$ cat config.mk
export PLATFORM = asap7
export DESIGN_NAME = imem_boot_loader
export DESIGN_NICKNAME = d
export VERILOG_FILES = /design/src/rtl/imem_boot_loader_pkg.sv /design/src/rtl/imem_boot_loader_word_packer.sv /design/src/rtl/imem_boot_loader.sv
export SDC_FILE = /design/constraint.sdc
export NUM_CORES = 1
export LEC_CHECK = 0
export BUFFER_PORTS_ARGS = -buffer_cell BUFx2_ASAP7_75t_R
export CAP_MARGIN = 20
export CORE_AREA = 1 1 23.4 16.9
export CORNER = TC
export DETAILED_ROUTE_END_ITERATION = 16
export DIE_AREA = 0 0 24.4 17.9
export MAX_ROUTING_LAYER = M5
export SLEW_MARGIN = 20
export SYNTH_ARGS = -nofsm -noshare
export SYNTH_HDL_FRONTEND = slang
export SYNTH_HIERARCHICAL = 1
export SYNTH_MINIMUM_KEEP_SIZE = 0
export SYNTH_SLANG_ARGS = --single-unit
$ cat constraint.sdc
# times in ps, capacitances in fF
create_clock -name clk -period 1355 [get_ports clk]
set_clock_uncertainty 5 [all_clocks]
set_input_delay 135.5 -clock clk [delete_from_list [all_inputs] [get_ports clk]]
set_output_delay 135.5 -clock clk [all_outputs]
set_load 2 [all_outputs]
$ cat src/rtl/imem_boot_loader_pkg.sv
// Shared definitions for the boot loader: FSM encoding, frame field widths,
// the default sync marker and the word-to-byte-address helper.
package imem_boot_loader_pkg;

  typedef enum logic [2:0] {
    ST_WAIT_SYNC = 3'd0,
    ST_LEN_LO    = 3'd1,
    ST_LEN_HI    = 3'd2,
    ST_DATA      = 3'd3,
    ST_CSUM      = 3'd4,
    ST_DONE      = 3'd5,
    ST_ERROR     = 3'd6
  } state_t;

  localparam logic [7:0] SYNC_DEFAULT = 8'hA5;
  localparam int BYTE_W = 8;
  localparam int WORD_W = 32;
  localparam int LEN_W  = 16;

  // Instruction memory is byte addressed; each word occupies four bytes.
  function automatic logic [31:0] word_addr(input logic [31:0] idx);
    return idx << 2;
  endfunction

endpackage

$ cat src/rtl/imem_boot_loader_word_packer.sv
// Packs incoming bytes MSB first into 32-bit words. word_done flags the
// cycle the 4th byte is taken; word/word_valid present the finished word on
// the following cycle. clear drops any partially collected word.
module imem_boot_loader_word_packer
  import imem_boot_loader_pkg::*;
(
  input  logic              clk,
  input  logic              reset,
  input  logic              clear,
  input  logic [BYTE_W-1:0] byte_data,
  input  logic              byte_valid,
  output logic [WORD_W-1:0] word,
  output logic              word_valid,
  output logic              word_done
);

  logic [1:0]               byte_cnt;
  logic [WORD_W-BYTE_W-1:0] shift;

  assign word_done = byte_valid && (byte_cnt == 2'd3);

  // Byte shift-in, byte counter and one-cycle word pulse.
  always_ff @(posedge clk) begin
    if (reset) begin
      byte_cnt   <= 2'd0;
      shift      <= '0;
      word       <= '0;
      word_valid <= 1'b0;
    end else if (clear) begin
      byte_cnt   <= 2'd0;
      shift      <= '0;
      word_valid <= 1'b0;
    end else begin
      word_valid <= word_done;
      if (byte_valid) begin
        byte_cnt <= byte_cnt + 2'd1;
        if (word_done) begin
          word <= {shift, byte_data};
        end else begin
          shift <= {shift[WORD_W-2*BYTE_W-1:0], byte_data};
        end
      end
    end
  end

endmodule

$ cat src/rtl/imem_boot_loader.sv
// Receives a framed program image over a valid/ready byte stream, writes it
// into instruction memory one word at a time and keeps the core in reset
// until the whole image has arrived with a matching checksum.
// Handshake: a byte transfers on a rising edge where in_valid and in_ready
// are both 1; in_ready depends only on state (0 in DONE and ERROR).
module imem_boot_loader
  import imem_boot_loader_pkg::*;
#(
  parameter int         IMEM_WORDS     = 256,
  parameter logic [7:0] SYNC_BYTE      = SYNC_DEFAULT,
  parameter int         TIMEOUT_CYCLES = 100000
) (
  input  logic        clk,
  input  logic        reset,
  input  logic [7:0]  in_data,
  input  logic        in_valid,
  output logic        in_ready,
  input  logic        start,
  output logic        imem_we,
  output logic [31:0] imem_addr,
  output logic [31:0] imem_wdata,
  output logic        cpu_reset,
  output logic        cpu_enable,
  output logic        done,
  output logic        error,
  output logic [2:0]  dbg_state
);

  localparam int IDX_W = $clog2(IMEM_WORDS) + 1;
  localparam int TMO_W = $clog2(TIMEOUT_CYCLES + 1);
  localparam logic [LEN_W-1:0] MAX_LEN  = LEN_W'(IMEM_WORDS);
  localparam logic [TMO_W-1:0] TMO_LAST = TMO_W'(TIMEOUT_CYCLES - 1);

  state_t             state, state_next;
  logic               accept, in_frame, timeout_hit, restart;
  logic               pack_valid, pack_clear, word_done, last_word;
  logic [LEN_W-1:0]   len, hdr_len;
  logic [IDX_W-1:0]   word_idx;
  logic [7:0]         csum;
  logic [TMO_W-1:0]   tcnt;

  assign in_ready    = (state != ST_DONE) && (state != ST_ERROR);
  assign accept      = in_valid && in_ready;
  assign in_frame    = (state == ST_LEN_LO) || (state == ST_LEN_HI) ||
                       (state == ST_DATA)   || (state == ST_CSUM);
  // A byte arriving on the expiry cycle keeps the frame alive.
  assign timeout_hit = in_frame && !accept && (tcnt == TMO_LAST);
  assign restart     = start && !in_ready;
  assign hdr_len     = {in_data, len[7:0]};
  assign last_word   = (LEN_W'(word_idx) + LEN_W'(1)) == len;
  assign pack_valid  = accept && (state == ST_DATA);
  assign pack_clear  = (state != ST_DATA);
  assign dbg_state   = state;

  imem_boot_loader_word_packer u_packer (
    .clk        (clk),
    .reset      (reset),
    .clear      (pack_clear),
    .byte_data  (in_data),
    .byte_valid (pack_valid),
    .word       (imem_wdata),
    .word_valid (imem_we),
    .word_done  (word_done)
  );

  // State register.
  always_ff @(posedge clk) begin
    if (reset) state <= ST_WAIT_SYNC;
    else       state <= state_next;
  end

  // Frame sequencing: next state from the accepted byte, start and timeout.
  always_comb begin
    state_next = state;
    case (state)
      ST_WAIT_SYNC: if (accept && (in_data == SYNC_BYTE)) state_next = ST_LEN_LO;
      ST_LEN_LO:    if (accept) state_next = ST_LEN_HI;
      ST_LEN_HI: begin
        if (accept) begin
          if (hdr_len == '0)          state_next = ST_CSUM;
          else if (hdr_len > MAX_LEN) state_next = ST_ERROR;
          else                        state_next = ST_DATA;
        end
      end
      ST_DATA:      if (word_done && last_word) state_next = ST_CSUM;
      ST_CSUM:      if (accept) state_next = (in_data == csum) ? ST_DONE : ST_ERROR;
      ST_DONE,
      ST_ERROR:     if (restart) state_next = ST_WAIT_SYNC;
      default:      state_next = ST_WAIT_SYNC;
    endcase
    if (timeout_hit) state_next = ST_ERROR;
  end

  // Length capture, word index, checksum and write address.
  always_ff @(posedge clk) begin
    if (reset) begin
      len       <= '0;
      word_idx  <= '0;
      csum      <= '0;
      imem_addr <= '0;
    end else if (restart || (state == ST_WAIT_SYNC)) begin
      len      <= '0;
      word_idx <= '0;
      csum     <= '0;
    end else if (accept) begin
      case (state)
        ST_LEN_LO: len[7:0]  <= in_data;
        ST_LEN_HI: len[15:8] <= in_data;
        ST_DATA: begin
          csum <= csum ^ in_data;
          if (word_done) begin
            imem_addr <= word_addr(32'(word_idx));
            word_idx  <= word_idx + 1'b1;
          end
        end
        default: ;
      endcase
    end
  end

  // Inter-byte idle counter, only running while inside a frame.
  always_ff @(posedge clk) begin
    if (reset || !in_frame || accept) tcnt <= '0;
    else                              tcnt <= tcnt + 1'b1;
  end

  // Registered core control and status, following the state being entered.
  always_ff @(posedge clk) begin
    if (reset) begin
      cpu_reset  <= 1'b1;
      cpu_enable <= 1'b0;
      done       <= 1'b0;
      error      <= 1'b0;
    end else begin
      cpu_reset  <= (state_next != ST_DONE);
      cpu_enable <= (state_next == ST_DONE);
      done       <= (state_next == ST_DONE);
      error      <= (state_next == ST_ERROR);
    end
  end

endmodule

==> summary by stage, run 1 <==
Yosys
The distinct cell type count of the synthesized netlist is 35. Of all cell types, the one taking the most synthesized area is DFFHQNx1_ASAP7_75t_R. For this run, the leading register cell type out of synthesis is DFFHQNx1_ASAP7_75t_R. The number of warnings printed during yosys synthesis is 33. Of the post-synthesis cell area, the dominant cell type holds 0.417.

In this run the cell area of the synthesized design comes to 86.7 um2. The cell count after synthesis came out at 665. The post-synthesis sequential element count is 124. The sequential area share after synthesis is 0.417. The async set-reset flop share out of synthesis is 0. After synthesis, the cell types taking the most area are DFFHQNx1_ASAP7_75t_R (42%), OA211x2_ASAP7_75t_R (11%), NAND2x1_ASAP7_75t_R (5.6%), BUFx2_ASAP7_75t_R (5.0%), OR5x1_ASAP7_75t_R (4.7%). The mean cell area of the mapped netlist is 0.130 um2.

Clock tree
The number of buffers on the longest clock path is 2. The H-tree generated during clock tree synthesis spans 4 levels. Post-CTS timing repair inserted 0 buffers for setup. Post-CTS repair changed the size of 0 cells. TritonCTS built the clock tree. The insertion delay of the later-clocked pin in the worst-skew pair is 78 ps. Clock tree synthesis selected as its root buffer the cell BUFx8_ASAP7_75t_R. The hold buffer count at cts is 0. The number of sinks handled by clock tree synthesis is 124. The clock buffer count from CTS is 17. After clock tree synthesis, the clock-pin slew on the worst setup and hold paths is 14 ps.

Floorplanning
The number of placement rows is 58. The initial standard-cell utilization of the core is 0.248. The die covers 437 um2. Measured along the y axis, the die boundary spans 17.9 um. The count of pins on the block boundary is 85. In this run the horizontal extent of the chip is 24.4 um. The total area inside the core boundary comes to 350 um2.

Drt
The iteration-0 DRC count of the detailed router is 207. The total iterations of the first detailed-routing run is 4. The via density per instance is 7.17. The routed length per instance is 2.22 um. The amount of wire on M4 after detailed routing is 146 um.

Summed over all nets, wire length on M3 after detailed routing comes to 749 um. The number of nets still failing antenna checks after routing is 0. The wire length on M2 is 861 um.

Summing over every cut layer, the via total after detailed routing is 5891. The final routed wirelength across all metal layers is 1830 um. The DRC violation count after routing is 0.

Timing
Setup violations remaining at the end of the flow were counted as 0. The final clock period utilization by the worst path is 0.433. The max-slew violation count is 0. The worst pin sits at a relative slew slack of 0.255. The worst slack on hold paths is 61.5 ps. At the pin with the least slew margin, the transition time is 238 ps. Once routing completed, OpenROAD measured the worst setup slack at 769 ps. Derived from the worst setup path, the maximum achievable clock frequency is 1710 MHz. The clock period minus final worst setup slack is 586 ps. The aggregate negative setup slack is 0 ps. The number of hold violations in the final report is 0. Setup repair after global routing left no endpoint under its margin.

Critical path
The worst setup path is captured at a flop. The cell family with the largest share of critical-path delay is simple AND/OR/NAND/NOR gates. In this run the critical register-to-register path is captured at error. The largest fanout on the critical path is 34. The data required time of the critical path is 1412 ps. Data arrives at the worst endpoint at 643 ps. The startpoint of the worst-slack reg-to-reg timing path is dbg_state[0]. The cell with the largest stage delay on the worst path is DFFHQNx1_ASAP7_75t_R.

By startpoint and endpoint, the worst setup path is classified as reg2reg. The worst setup path is launched from a flop. The cell repeated most along the worst path is AND4x1_ASAP7_75t_R.

The depth of the worst register-to-register path is 13. The signal on the critical path passes through INVx1 > AND3x1 > AND2x2 > INVx3 > OR3x1 > INVx1 > AND4x1 > AND4x1 > AND4x1 > OA21x2 > AND5x1 > NOR3x1 > AOI211x1. The maximum single-stage delay on the critical path is 76 ps.

Setup slack on the worst reg-to-reg path comes out at 769 ps. The number of buffer and inverter instances along the worst setup path is 3.

Outcome
The run finished with clean final reports.

Placed design
The post-placement worst setup slack is 768 ps. The congestion estimate from routability-driven global placement came to 0.562. The placed wire-length estimate after detailed placement is 1250 um. The number of input and output port buffers inserted is 61.

Hold path
The worst hold path belongs to the class reg2reg. The worst hold path startpoint is tcnt[4]. The worst hold path was traced through 2 stages. The sink of the worst hold path is tcnt[4].

GRT
Summed over all layers, the global routing overflow is 0. The global-route wire length before repair is 2800 um. Across every metal layer, demand over resource in global routing totals 0.0660.

The via count of the first global-routing pass came to 5175. Entering global routing, the biggest net connects 39 pins.

Finish
Once layout is complete, the utilization of the core stands at 0.276. The library cell used most frequently in the layout, excluding fill and tap cells, is DFFHQNx1_ASAP7_75t_R. The number of diodes is 0. Relative to the synthesized area, the layout overhead comes to 11.4%.

The number of nets in the layout is 707. In the final layout, the share of cells above drive strength 1 is 0.354. Leaving out fill and tap cells, the most frequent cells in the layout are DFFHQNx1_ASAP7_75t_R (124), INVx1_ASAP7_75t_R (92), OA211x2_ASAP7_75t_R (83). The number of fillers in the final layout is 1504.

Power and ir drop
VDD sags by at most 0.000866 V. The power per cell area is 2770 nW/um2. In this run the static leakage power is 94.8 nW.

Flow run
The max-cap violation count is 0.
Yosys cell counts, types with 2 or more instances:
cell type               n
BUFx2_ASAP7_75t_R      59
AND3x1_ASAP7_75t_R     36
DFFHQNx1_ASAP7_75t_R  124
NAND2x1_ASAP7_75t_R    56
NOR2x1_ASAP7_75t_R     11
OR4x1_ASAP7_75t_R      10
OA21x2_ASAP7_75t_R     14
OA211x2_ASAP7_75t_R    83
INVx3_ASAP7_75t_R       2
AND2x2_ASAP7_75t_R     11
OAI21x1_ASAP7_75t_R    13
OR2x2_ASAP7_75t_R      15
AND4x1_ASAP7_75t_R     17
AND5x1_ASAP7_75t_R      2
INVx1_ASAP7_75t_R      92
BUFx6f_ASAP7_75t_R      8
OR5x1_ASAP7_75t_R      35
OR3x1_ASAP7_75t_R      17
BUFx3_ASAP7_75t_R       7
XOR2x2_ASAP7_75t_R     15
XNOR2x2_ASAP7_75t_R    12
AOI21x1_ASAP7_75t_R    11
NOR3x1_ASAP7_75t_R      3
cell families (layout without fill, tap and decap cells):
logic type | after synthesis | in the layout | synth area share
XOR/XNOR | 28 | 28 | 0.0520
flip-flops | 124 | 124 | 0.417
adder cells (fa/ha/maj) | 1 | 1 | 0.00151
AND/OR/NAND/NOR | 215 | 215 | 0.238
buffers and inverters | 169 | 188 | 0.119
AO/OA/AOI/OAI | 127 | 127 | 0.173
other | 1 | 23 | 0.000504
sequential cells by signal (all words and copies together) (netlist names):
| register | flops |
|---|---|
| cpu_reset | 1 |
| csum | 8 |
| dbg_state | 3 |
| done | 1 |
| error | 1 |
| imem_addr | 9 |
| len | 16 |
| tcnt | 17 |
| u_packer/byte_cnt | 2 |
| u_packer/shift | 24 |
| u_packer/word | 32 |
| u_packer/word_valid | 1 |
| word_idx | 9 |
per-stage QoR:
| stage | instances | total power [mW] | cell area (um2) |
|---|---|---|---|
| 5_1_grt | 822 | 0.274 | 96.6 |
| 3_3_place_gp | 792 | 0.117 | 89.6 |
| 2_1_floorplan | 687 | 0.116 | 87.7 |
| 6_report | 822 | 0.268 | 96.6 |
| 4_1_cts | 822 | 0.270 | 96.6 |
| 3_5_place_dp | 792 | 0.117 | 89.6 |
worst max path at each step:
| stage | from | end | depth (start not counted) |
|---|---|---|---|
| detailed placement | in_valid | error | 12 |
| global route | dbg_state[0] | error | 13 |
| finish | dbg_state[0] | error | 13 |
| global placement | in_valid | error | 12 |
| CTS | dbg_state[0] | error | 13 |
| floorplan | in_valid | error | 14 |
worst register-to-register path, stage delays in order (launching register included):
cell and delay [ps]:
DFFHQNx1_ASAP7_75t_R 76, INVx1_ASAP7_75t_R 46, AND3x1_ASAP7_75t_R 42, AND2x2_ASAP7_75t_R 67, INVx3_ASAP7_75t_R 65, OR3x1_ASAP7_75t_R 50
INVx1_ASAP7_75t_R 20, AND4x1_ASAP7_75t_R 33, AND4x1_ASAP7_75t_R 31, AND4x1_ASAP7_75t_R 30, OA21x2_ASAP7_75t_R 25, AND5x1_ASAP7_75t_R 43
NOR3x1_ASAP7_75t_R 22, AOI211x1_ASAP7_75t_R 17
routing by layer:
metal  track usage  part of all wire
M7               -                 0
M6               -                 0
M5          0.0181             0.039
M4          0.0207             0.080
M3          0.0814              0.41
M2           0.131              0.47
area by class of cell:
class                           instances  area (um2)  area share
Inverter                               95        4.23      0.0438
Tie cell                               23        1.01      0.0104
Tap cell                              116        3.38      0.0350
Multi-Input combinational cell        371        40.2       0.416
Sequential cell                       124        36.2       0.374
Timing Repair Buffer                   63        4.62      0.0478
Clock buffer                           26        6.72      0.0696
Clock inverter                          4       0.292     0.00302
where the power goes:
| part | internal [mW] | switching [mW] |
|---|---|---|
| Sequential | 0.109 | 0.0000121 |
| Clock | 0.104 | 0.0502 |
| Combinational | 0.00109 | 0.00347 |
Note: power is estimated with default switching activity, not from simulation.
==> run 2, diff against run 1 <==
==> constraint.sdc (replaced) <==
# times in ps, capacitances in fF
create_clock -name clk -period 535 [get_ports clk]
set_clock_uncertainty 5 [all_clocks]
set_input_delay 53.5 -clock clk [delete_from_list [all_inputs] [get_ports clk]]
set_output_delay 53.5 -clock clk [all_outputs]
set_load 2 [all_outputs]
==> summary by stage, run 2 (same netlist as run 1, synthesis figures left out) <==
GRT
The maximum number of pins on one net before global-route repair is 39 (unchanged). The global-route wire length before repair is 2790 um (-0.61%). The combined global-route utilization of all metal layers is 0.0667 (+0.000730). The via count of the first global-routing pass is 5165 (-0.19%). The sum of overflow across all layers after global routing is 0 (unchanged).

Floorplanning
The core region area came to 350 um2 (unchanged). The count of pins on the block boundary was 85 (unchanged). The number of placement rows is 58 (unchanged). The overall die area was 437 um2 (unchanged). The initial standard-cell utilization of the core is 0.248 (unchanged).

The die extent in x is 24.4 um (unchanged). The chip height is 17.9 um (unchanged).

Finish
The number of nets in the layout is 713 (+0.85%). The most common library cell in the layout ignoring fill and taps is DFFHQNx1_ASAP7_75t_R. The signed area change from the synthesized netlist to the final layout is 12.5%. The number of diodes came to 0 (unchanged). The fraction of final layout cells with drive strength greater than 1 is 0.362 (+0.00774). In the final layout, the registers with the most flip-flops are u_packer/word: 32 flops, u_packer/shift: 24 flops, tcnt: 17 flops. The area of the multi-input gates is 40.2 um2 (unchanged). The number of flip-flops under the largest register name is 32 (unchanged). The register with the most flip-flops in the final layout is u_packer/word. The number of fillers in the final layout is 1471 (-2.2%). The area taken by flip-flops and latches is 36.2 um2 (unchanged). Leaving out fill and tap cells, the most frequent cells in the layout are DFFHQNx1_ASAP7_75t_R (124), INVx1_ASAP7_75t_R (91), OA211x2_ASAP7_75t_R (83). The final non-filler cell area is 97.5 um2 (+0.95%).

Power and ir drop
The switching power as a share of total power is 0.198 (-0.00240). The post-layout total power was 0.699 mW (+160%). The design internal power was 0.560 mW (+160%). The fraction of power consumed by sequential logic is 0.397 (-0.012). The power per cell area came to 7160 nW/um2 (+160%). The combinational fraction of design power is 0.017 (about the same). The leakage power figure is 96.7 nW (+2.0%).

The highest ir drop seen on vdd came to 0.00238 V (+180%). The switching component of the power is 0.138 mW (+160%). The share of power burned in the clock network was 0.586 (+0.012).

Critical path
The depth of the worst register-to-register path was 13 (unchanged). The largest fanout on the critical path came to 7 (-79%). The startpoint of the worst-slack reg-to-reg timing path is dbg_state[1]. The data required time of the critical path came to 594 ps (-818 ps).

The worst setup path is captured at a flop. The startpoint-to-endpoint class of the critical path is reg2reg. The arrival time of the worst setup path is 518 ps (-126 ps). The slack of the worst reg-to-reg path is 76 ps (-692 ps). The end of the worst register-to-register path is error. The startpoint class of the critical path is a flop.

Timing
The max-slew headroom at the worst pin is 0.397 (+0.142). The transition at the pin with the smallest max-transition slack is 193 ps (-45.6 ps). The clock period minus final worst setup slack is 459 ps (-128 ps).

The number of endpoints failing setup at the final stage is 0 (unchanged). The worst setup slack after layout is 76.1 ps (-692 ps). The aggregate negative setup slack is 0 ps (unchanged). The number of hold violations in the final report is 0 (unchanged).

The final clock period utilization by the worst path is 0.858 (+0.425). Setup repair after global routing left no endpoint under its margin. The upper clock frequency limit is 2180 MHz (+28%).

The worst slack on hold paths is 1.99 ps (-59.5 ps). The max-slew violation count was 0 (unchanged).

Placed design
The last weighted congestion value of the routability-driven placer was 0.579 (+3.1%). The post-placement worst setup slack is 78.5 ps (-690 ps). The area of placed instances is 90.1 um2 (+0.60%). The placed wire-length estimate after detailed placement was 1280 um (+2.3%). The number of input and output port buffers inserted came to 61 (unchanged).

Clock tree
TritonCTS built the clock tree. The insertion delay of the later-clocked pin in the worst-skew pair is 78 ps (about the same). The clock slew at the register clock pins of the worst setup and hold paths was 12 ps (about the same). The clock buffer count from CTS is 17 (unchanged).

The number of buffers on the longest clock path was 2 (unchanged). The clock tree root driver cell is BUFx8_ASAP7_75t_R. The number of gates given a new drive strength after cts is 0 (unchanged). The number of setup buffers added after CTS is 0 (unchanged). The hold buffer count at cts is 0 (unchanged). The number of sinks handled by clock tree synthesis is 124 (unchanged). The maximum level of the CTS H-tree is 4 (unchanged).

Drt
The iteration-0 DRC count of the detailed router is 163 (-21%). The DRC violation count after routing came to 0 (unchanged). The total vias in the final route is 5815 (-1.3%). The via density per instance is 7.01 (-2.1%). The routed length per instance is 2.22 um (about the same). The number of nets still failing antenna checks after routing came to 0 (unchanged). The total iterations of the first detailed-routing run is 4 (unchanged). The final routed wirelength across all metal layers is 1840 um (+0.88%).

Hold path
The startpoint identified for the worst hold timing path is reset. The number of instances on the worst hold path came to 2 (unchanged). The path class of the lowest-slack min-delay path is in2reg. The sink of the worst hold path is dbg_state[1].

Flow run
The max-cap violation count is 0 (unchanged).

Outcome
The flow ran to the end, and the final reports show no timing, DRC or antenna violations.
## run 2: cell types whose count changed in the layout (fill, tap and decap cells not counted), sizes merged
| cell | delta |
|---|---|
| BUF | +9 |
| INV | -2 |
## run 2: power by group through the flow
stage	logic (mW)	registers (mW)	clock network (mW)
after CTS	0.0117	0.277	0.413
after global routing	0.0124	0.277	0.424
final	0.0116	0.277	0.410
after global placement	0.0116	0.284	0
after floorplan	0.00969	0.284	0
after detailed placement	0.0117	0.284	0
## run 2: per-stage QoR
step | instances | utilization
6_report | 829 | 0.279
5_1_grt | 829 | 0.279
4_1_cts | 829 | 0.279
3_5_place_dp | 798 | 0.257
3_3_place_gp | 798 | 0.257
2_1_floorplan | 687 | -
## run 2: final cells by class
class | instances | area share
Sequential cell | 124 | 0.371
Inverter | 95 | 0.0435
Multi-Input combinational cell | 371 | 0.412
Tie cell | 23 | 0.0103
Clock buffer | 29 | 0.0743
Clock inverter | 2 | 0.00149
Tap cell | 116 | 0.0347
Timing Repair Buffer | 69 | 0.0528
## run 2: routing by layer
metal	vias up	wire length, um	track usage	part of all wire
M4	76	174	0.0244	0.094
M6	0	0	-	0
M3	272	760	0.0823	0.41
M2	3143	827	0.126	0.45
M5	0	82	0.0215	0.044
M1	2324	-	-	-
M7	-	0	-	0
## run 2: worst max path at each step
stage | startpoint | to | slack (ps) | depth (start not counted)
floorplan | dbg_state[1] | error | 7 | 16
global placement | dbg_state[0] | error | 85 | 13
detailed placement | dbg_state[1] | error | 78 | 13
CTS | dbg_state[1] | error | 79 | 13
global route | dbg_state[1] | error | 63 | 13
finish | dbg_state[1] | error | 76 | 13
## run 2: critical path: stages, from the launching register on
cell and delay (ps):
DFFHQNx1_ASAP7_75t_R 75, INVx1_ASAP7_75t_R 35, AND3x1_ASAP7_75t_R 42, AND2x2_ASAP7_75t_R 30, INVx3_ASAP7_75t_R 8, OR3x1_ASAP7_75t_R 30
INVx1_ASAP7_75t_R 18, AND4x1_ASAP7_75t_R 33, AND4x1_ASAP7_75t_R 31, AND4x1_ASAP7_75t_R 30, OA21x2_ASAP7_75t_R 24, AND5x1_ASAP7_75t_R 43
NOR3x1_ASAP7_75t_R 22, AOI211x1_ASAP7_75t_R 18
==> run 3, diff against run 2 <==
--- a/config.mk
+++ b/config.mk
@@ -12,6 +12,7 @@
 export DETAILED_ROUTE_END_ITERATION = 16
 export DIE_AREA = 0 0 24.4 17.9
 export MAX_ROUTING_LAYER = M5
+export PLACE_DENSITY_LB_ADDON = 0.2
 export SLEW_MARGIN = 20
 export SYNTH_ARGS = -nofsm -noshare
 export SYNTH_HDL_FRONTEND = slang
==> summary by stage, run 3 (same netlist as run 1, synthesis figures left out) <==
Clock tree
The number of sinks handled by clock tree synthesis is 124 (unchanged). The number of gates given a new drive strength after cts is 0 (unchanged). The clock tree root driver cell is BUFx8_ASAP7_75t_R. The clock slew at the register clock pins of the worst setup and hold paths is 12 ps (about the same). The hold buffer count at cts is 0 (unchanged). The maximum level of the CTS H-tree is 4 (unchanged). The CTS tree is built. The clock buffer count from CTS is 17 (unchanged).

The number of buffers on the longest clock path is 2 (unchanged). The number of setup buffers added after CTS is 0 (unchanged). The insertion delay of the later-clocked pin in the worst-skew pair came to 79 ps (about the same).

Power and ir drop
The leakage power figure came to 98.7 nW (+2.1%). The highest ir drop seen on vdd came to 0.00287 V (+20%). The power per cell area is 7650 nW/um2 (+6.7%).

Finish
Relative to the synthesized area, the layout overhead comes to 14.1%. The final non-filler cell area is 98.9 um2 (+1.4%). The number of diodes is 0 (unchanged).

More flip-flops sit in one register than any other, and that register is u_packer/word. The number of nets in the layout is 713 (unchanged). The fraction of final layout cells with drive strength greater than 1 is 0.363 (+0.000894).

The largest registers in the layout are u_packer/word: 32 flops, u_packer/shift: 24 flops, tcnt: 17 flops. The most common library cell in the layout ignoring fill and taps is DFFHQNx1_ASAP7_75t_R. The number of flip-flops under the largest register name is 32 (unchanged). In the layout the commonest cells are DFFHQNx1_ASAP7_75t_R (124), INVx1_ASAP7_75t_R (91), OA211x2_ASAP7_75t_R (83).

The final cell utilization of the core is 0.282 (+0.00392).

Drt
The total vias in the final route is 5825 (+0.17%). The DRC violation count after routing came to 0 (unchanged). The number of nets still failing antenna checks after routing came to 0 (unchanged). The routed length per instance is 2.33 um (+4.6%).

The total iterations of the first detailed-routing run was 4 (unchanged). The final routed wirelength across all metal layers is 1930 um (+4.7%). The via density per instance is 7.02 (about the same).

The iteration-0 DRC count of the detailed router came to 155 (-4.9%).

Floorplanning
The die extent in x is 24.4 um (unchanged). The number of placement rows came to 58 (unchanged). The count of pins on the block boundary was 85 (unchanged). The overall die area was 437 um2 (unchanged).

The chip height is 17.9 um (unchanged). The core region area is 350 um2 (unchanged). The initial standard-cell utilization of the core was 0.248 (unchanged).

Timing
The number of hold violations in the final report is 0 (unchanged). The transition at the pin with the smallest max-transition slack was 189 ps (-3.72 ps). The max-slew violation count was 0 (unchanged). The number of endpoints failing setup at the final stage is 0 (unchanged). The upper clock frequency limit is 2180 MHz (about the same). Setup repair after global routing left no endpoint under its margin.

The final clock period utilization by the worst path is 0.857 (about the same). The max-slew headroom at the worst pin is 0.409 (+0.0116). The aggregate negative setup slack is 0 ps (unchanged). The clock period minus final worst setup slack was 459 ps (-0.180 ps).

Placed design
The number of input and output port buffers inserted is 61 (unchanged). The placed wire-length estimate after detailed placement is 1320 um (+3.7%). The last weighted congestion value of the routability-driven placer is 0.570 (-1.5%). The area of placed instances came to 90.1 um2 (unchanged).

Critical path
The endpoint type of the worst setup path is a flop. The data required time of the critical path came to 593 ps (about the same). The largest fanout on the critical path was 8 (+1). The cell with the largest stage delay on the worst path is DFFHQNx1_ASAP7_75t_R. The critical path is of the reg2reg type. The maximum single-stage delay on the critical path is 80 ps (+5 ps).

The cell family with the largest share of critical-path delay is simple AND/OR/NAND/NOR gates. The depth of the worst register-to-register path is 13 (unchanged). The number of buffer and inverter instances along the worst setup path came to 3 (unchanged). The cell that appears most often on the critical path is AND4x1_ASAP7_75t_R. The signal on the critical path passes through INVx2 > AND3x1 > AND2x2 > INVx3 > OR3x1 > INVx1 > AND4x1 > AND4x1 > AND4x1 > OA21x2 > AND5x1 > NOR3x1 > AOI211x1.

The arrival time of the worst setup path is 516 ps (about the same). The startpoint class of the critical path is a flop. The cell depth of the worst setup path is 13 (unchanged).

GRT
The via count of the first global-routing pass is 5252 (+1.7%). The global-route wire length before repair is 2910 um (+4.5%). The maximum number of pins on one net before global-route repair is 39 (unchanged). The sum of overflow across all layers after global routing was 0 (unchanged).

The combined global-route utilization of all metal layers was 0.0703 (+0.00357).

Hold path
In this run the worst hold path is classified as in2reg. The number of instances on the worst hold path was 2 (unchanged).

Outcome
The run finished with clean final reports.

Flow run
The max-cap violation count is 0 (unchanged).
[run 3: changes by cell type in the layout (fill, tap and decap cells not counted)]
| cell | delta |
|---|---|
| BUFx24_ASAP7_75t_R | +3 |
| BUFx2_ASAP7_75t_R | -3 |
| BUFx4f_ASAP7_75t_R | -3 |
| CKINVDCx5p33_ASAP7_75t_R | +1 |
| INVx5_ASAP7_75t_R | +3 |
[run 3: area by class of cell]
type                            count  area (um2)
Tie cell                           23        1.01
Tap cell                          116        3.38
Inverter                           95        4.24
Timing Repair Buffer               69        5.15
Clock inverter                      6       0.773
Clock buffer                       26        7.99
Fill cell                        1631         251
Multi-Input combinational cell    371        40.2
Sequential cell                   124        36.2
[run 3: report_power, final]
group	switching (mW)	total, mW	internal [mW]
logic	0.00873	0.0116	0.00277
clock network	0.142	0.468	0.325
registers	0.0000241	0.277	0.277
[run 3: routing by layer]
metal | vias to the layer above | wire length, um | track usage
M6 | 0 | 0 | -
M5 | 0 | 65 | 0.0175
M1 | 2326 | - | -
M2 | 3250 | 978 | 0.145
M7 | - | 0 | -
M3 | 182 | 774 | 0.0839
M4 | 67 | 112 | 0.0214
[run 3: worst register-to-register path: stages, from the launching register on]
cell and delay [ps]:
DFFHQNx1_ASAP7_75t_R 80, INVx2_ASAP7_75t_R 32, AND3x1_ASAP7_75t_R 39, AND2x2_ASAP7_75t_R 30, INVx3_ASAP7_75t_R 8, OR3x1_ASAP7_75t_R 30, INVx1_ASAP7_75t_R 18, AND4x1_ASAP7_75t_R 33
AND4x1_ASAP7_75t_R 31, AND4x1_ASAP7_75t_R 30, OA21x2_ASAP7_75t_R 25, AND5x1_ASAP7_75t_R 43, NOR3x1_ASAP7_75t_R 22, AOI211x1_ASAP7_75t_R 17
[run 3: metrics by stage]
step	hold WS [ps]	instances	worst slack, ps	power [mW]
after floorplan	58.4	687	6.62	0.294
after global placement	61.0	798	80.2	0.296
after detailed placement	60.7	798	77.0	0.296
after CTS	4.81	830	77.3	0.762
after global routing	7.26	830	63.2	0.772
final	6.41	830	76.3	0.756
[run 3: path summary, 6_finish.rpt]
check | to | from | slack, ps
min | dbg_state[1] | reset | 6
max reg2reg | error | dbg_state[0] | 76
min reg2reg | tcnt[4] | tcnt[4] | 61
max | error | dbg_state[0] | 76
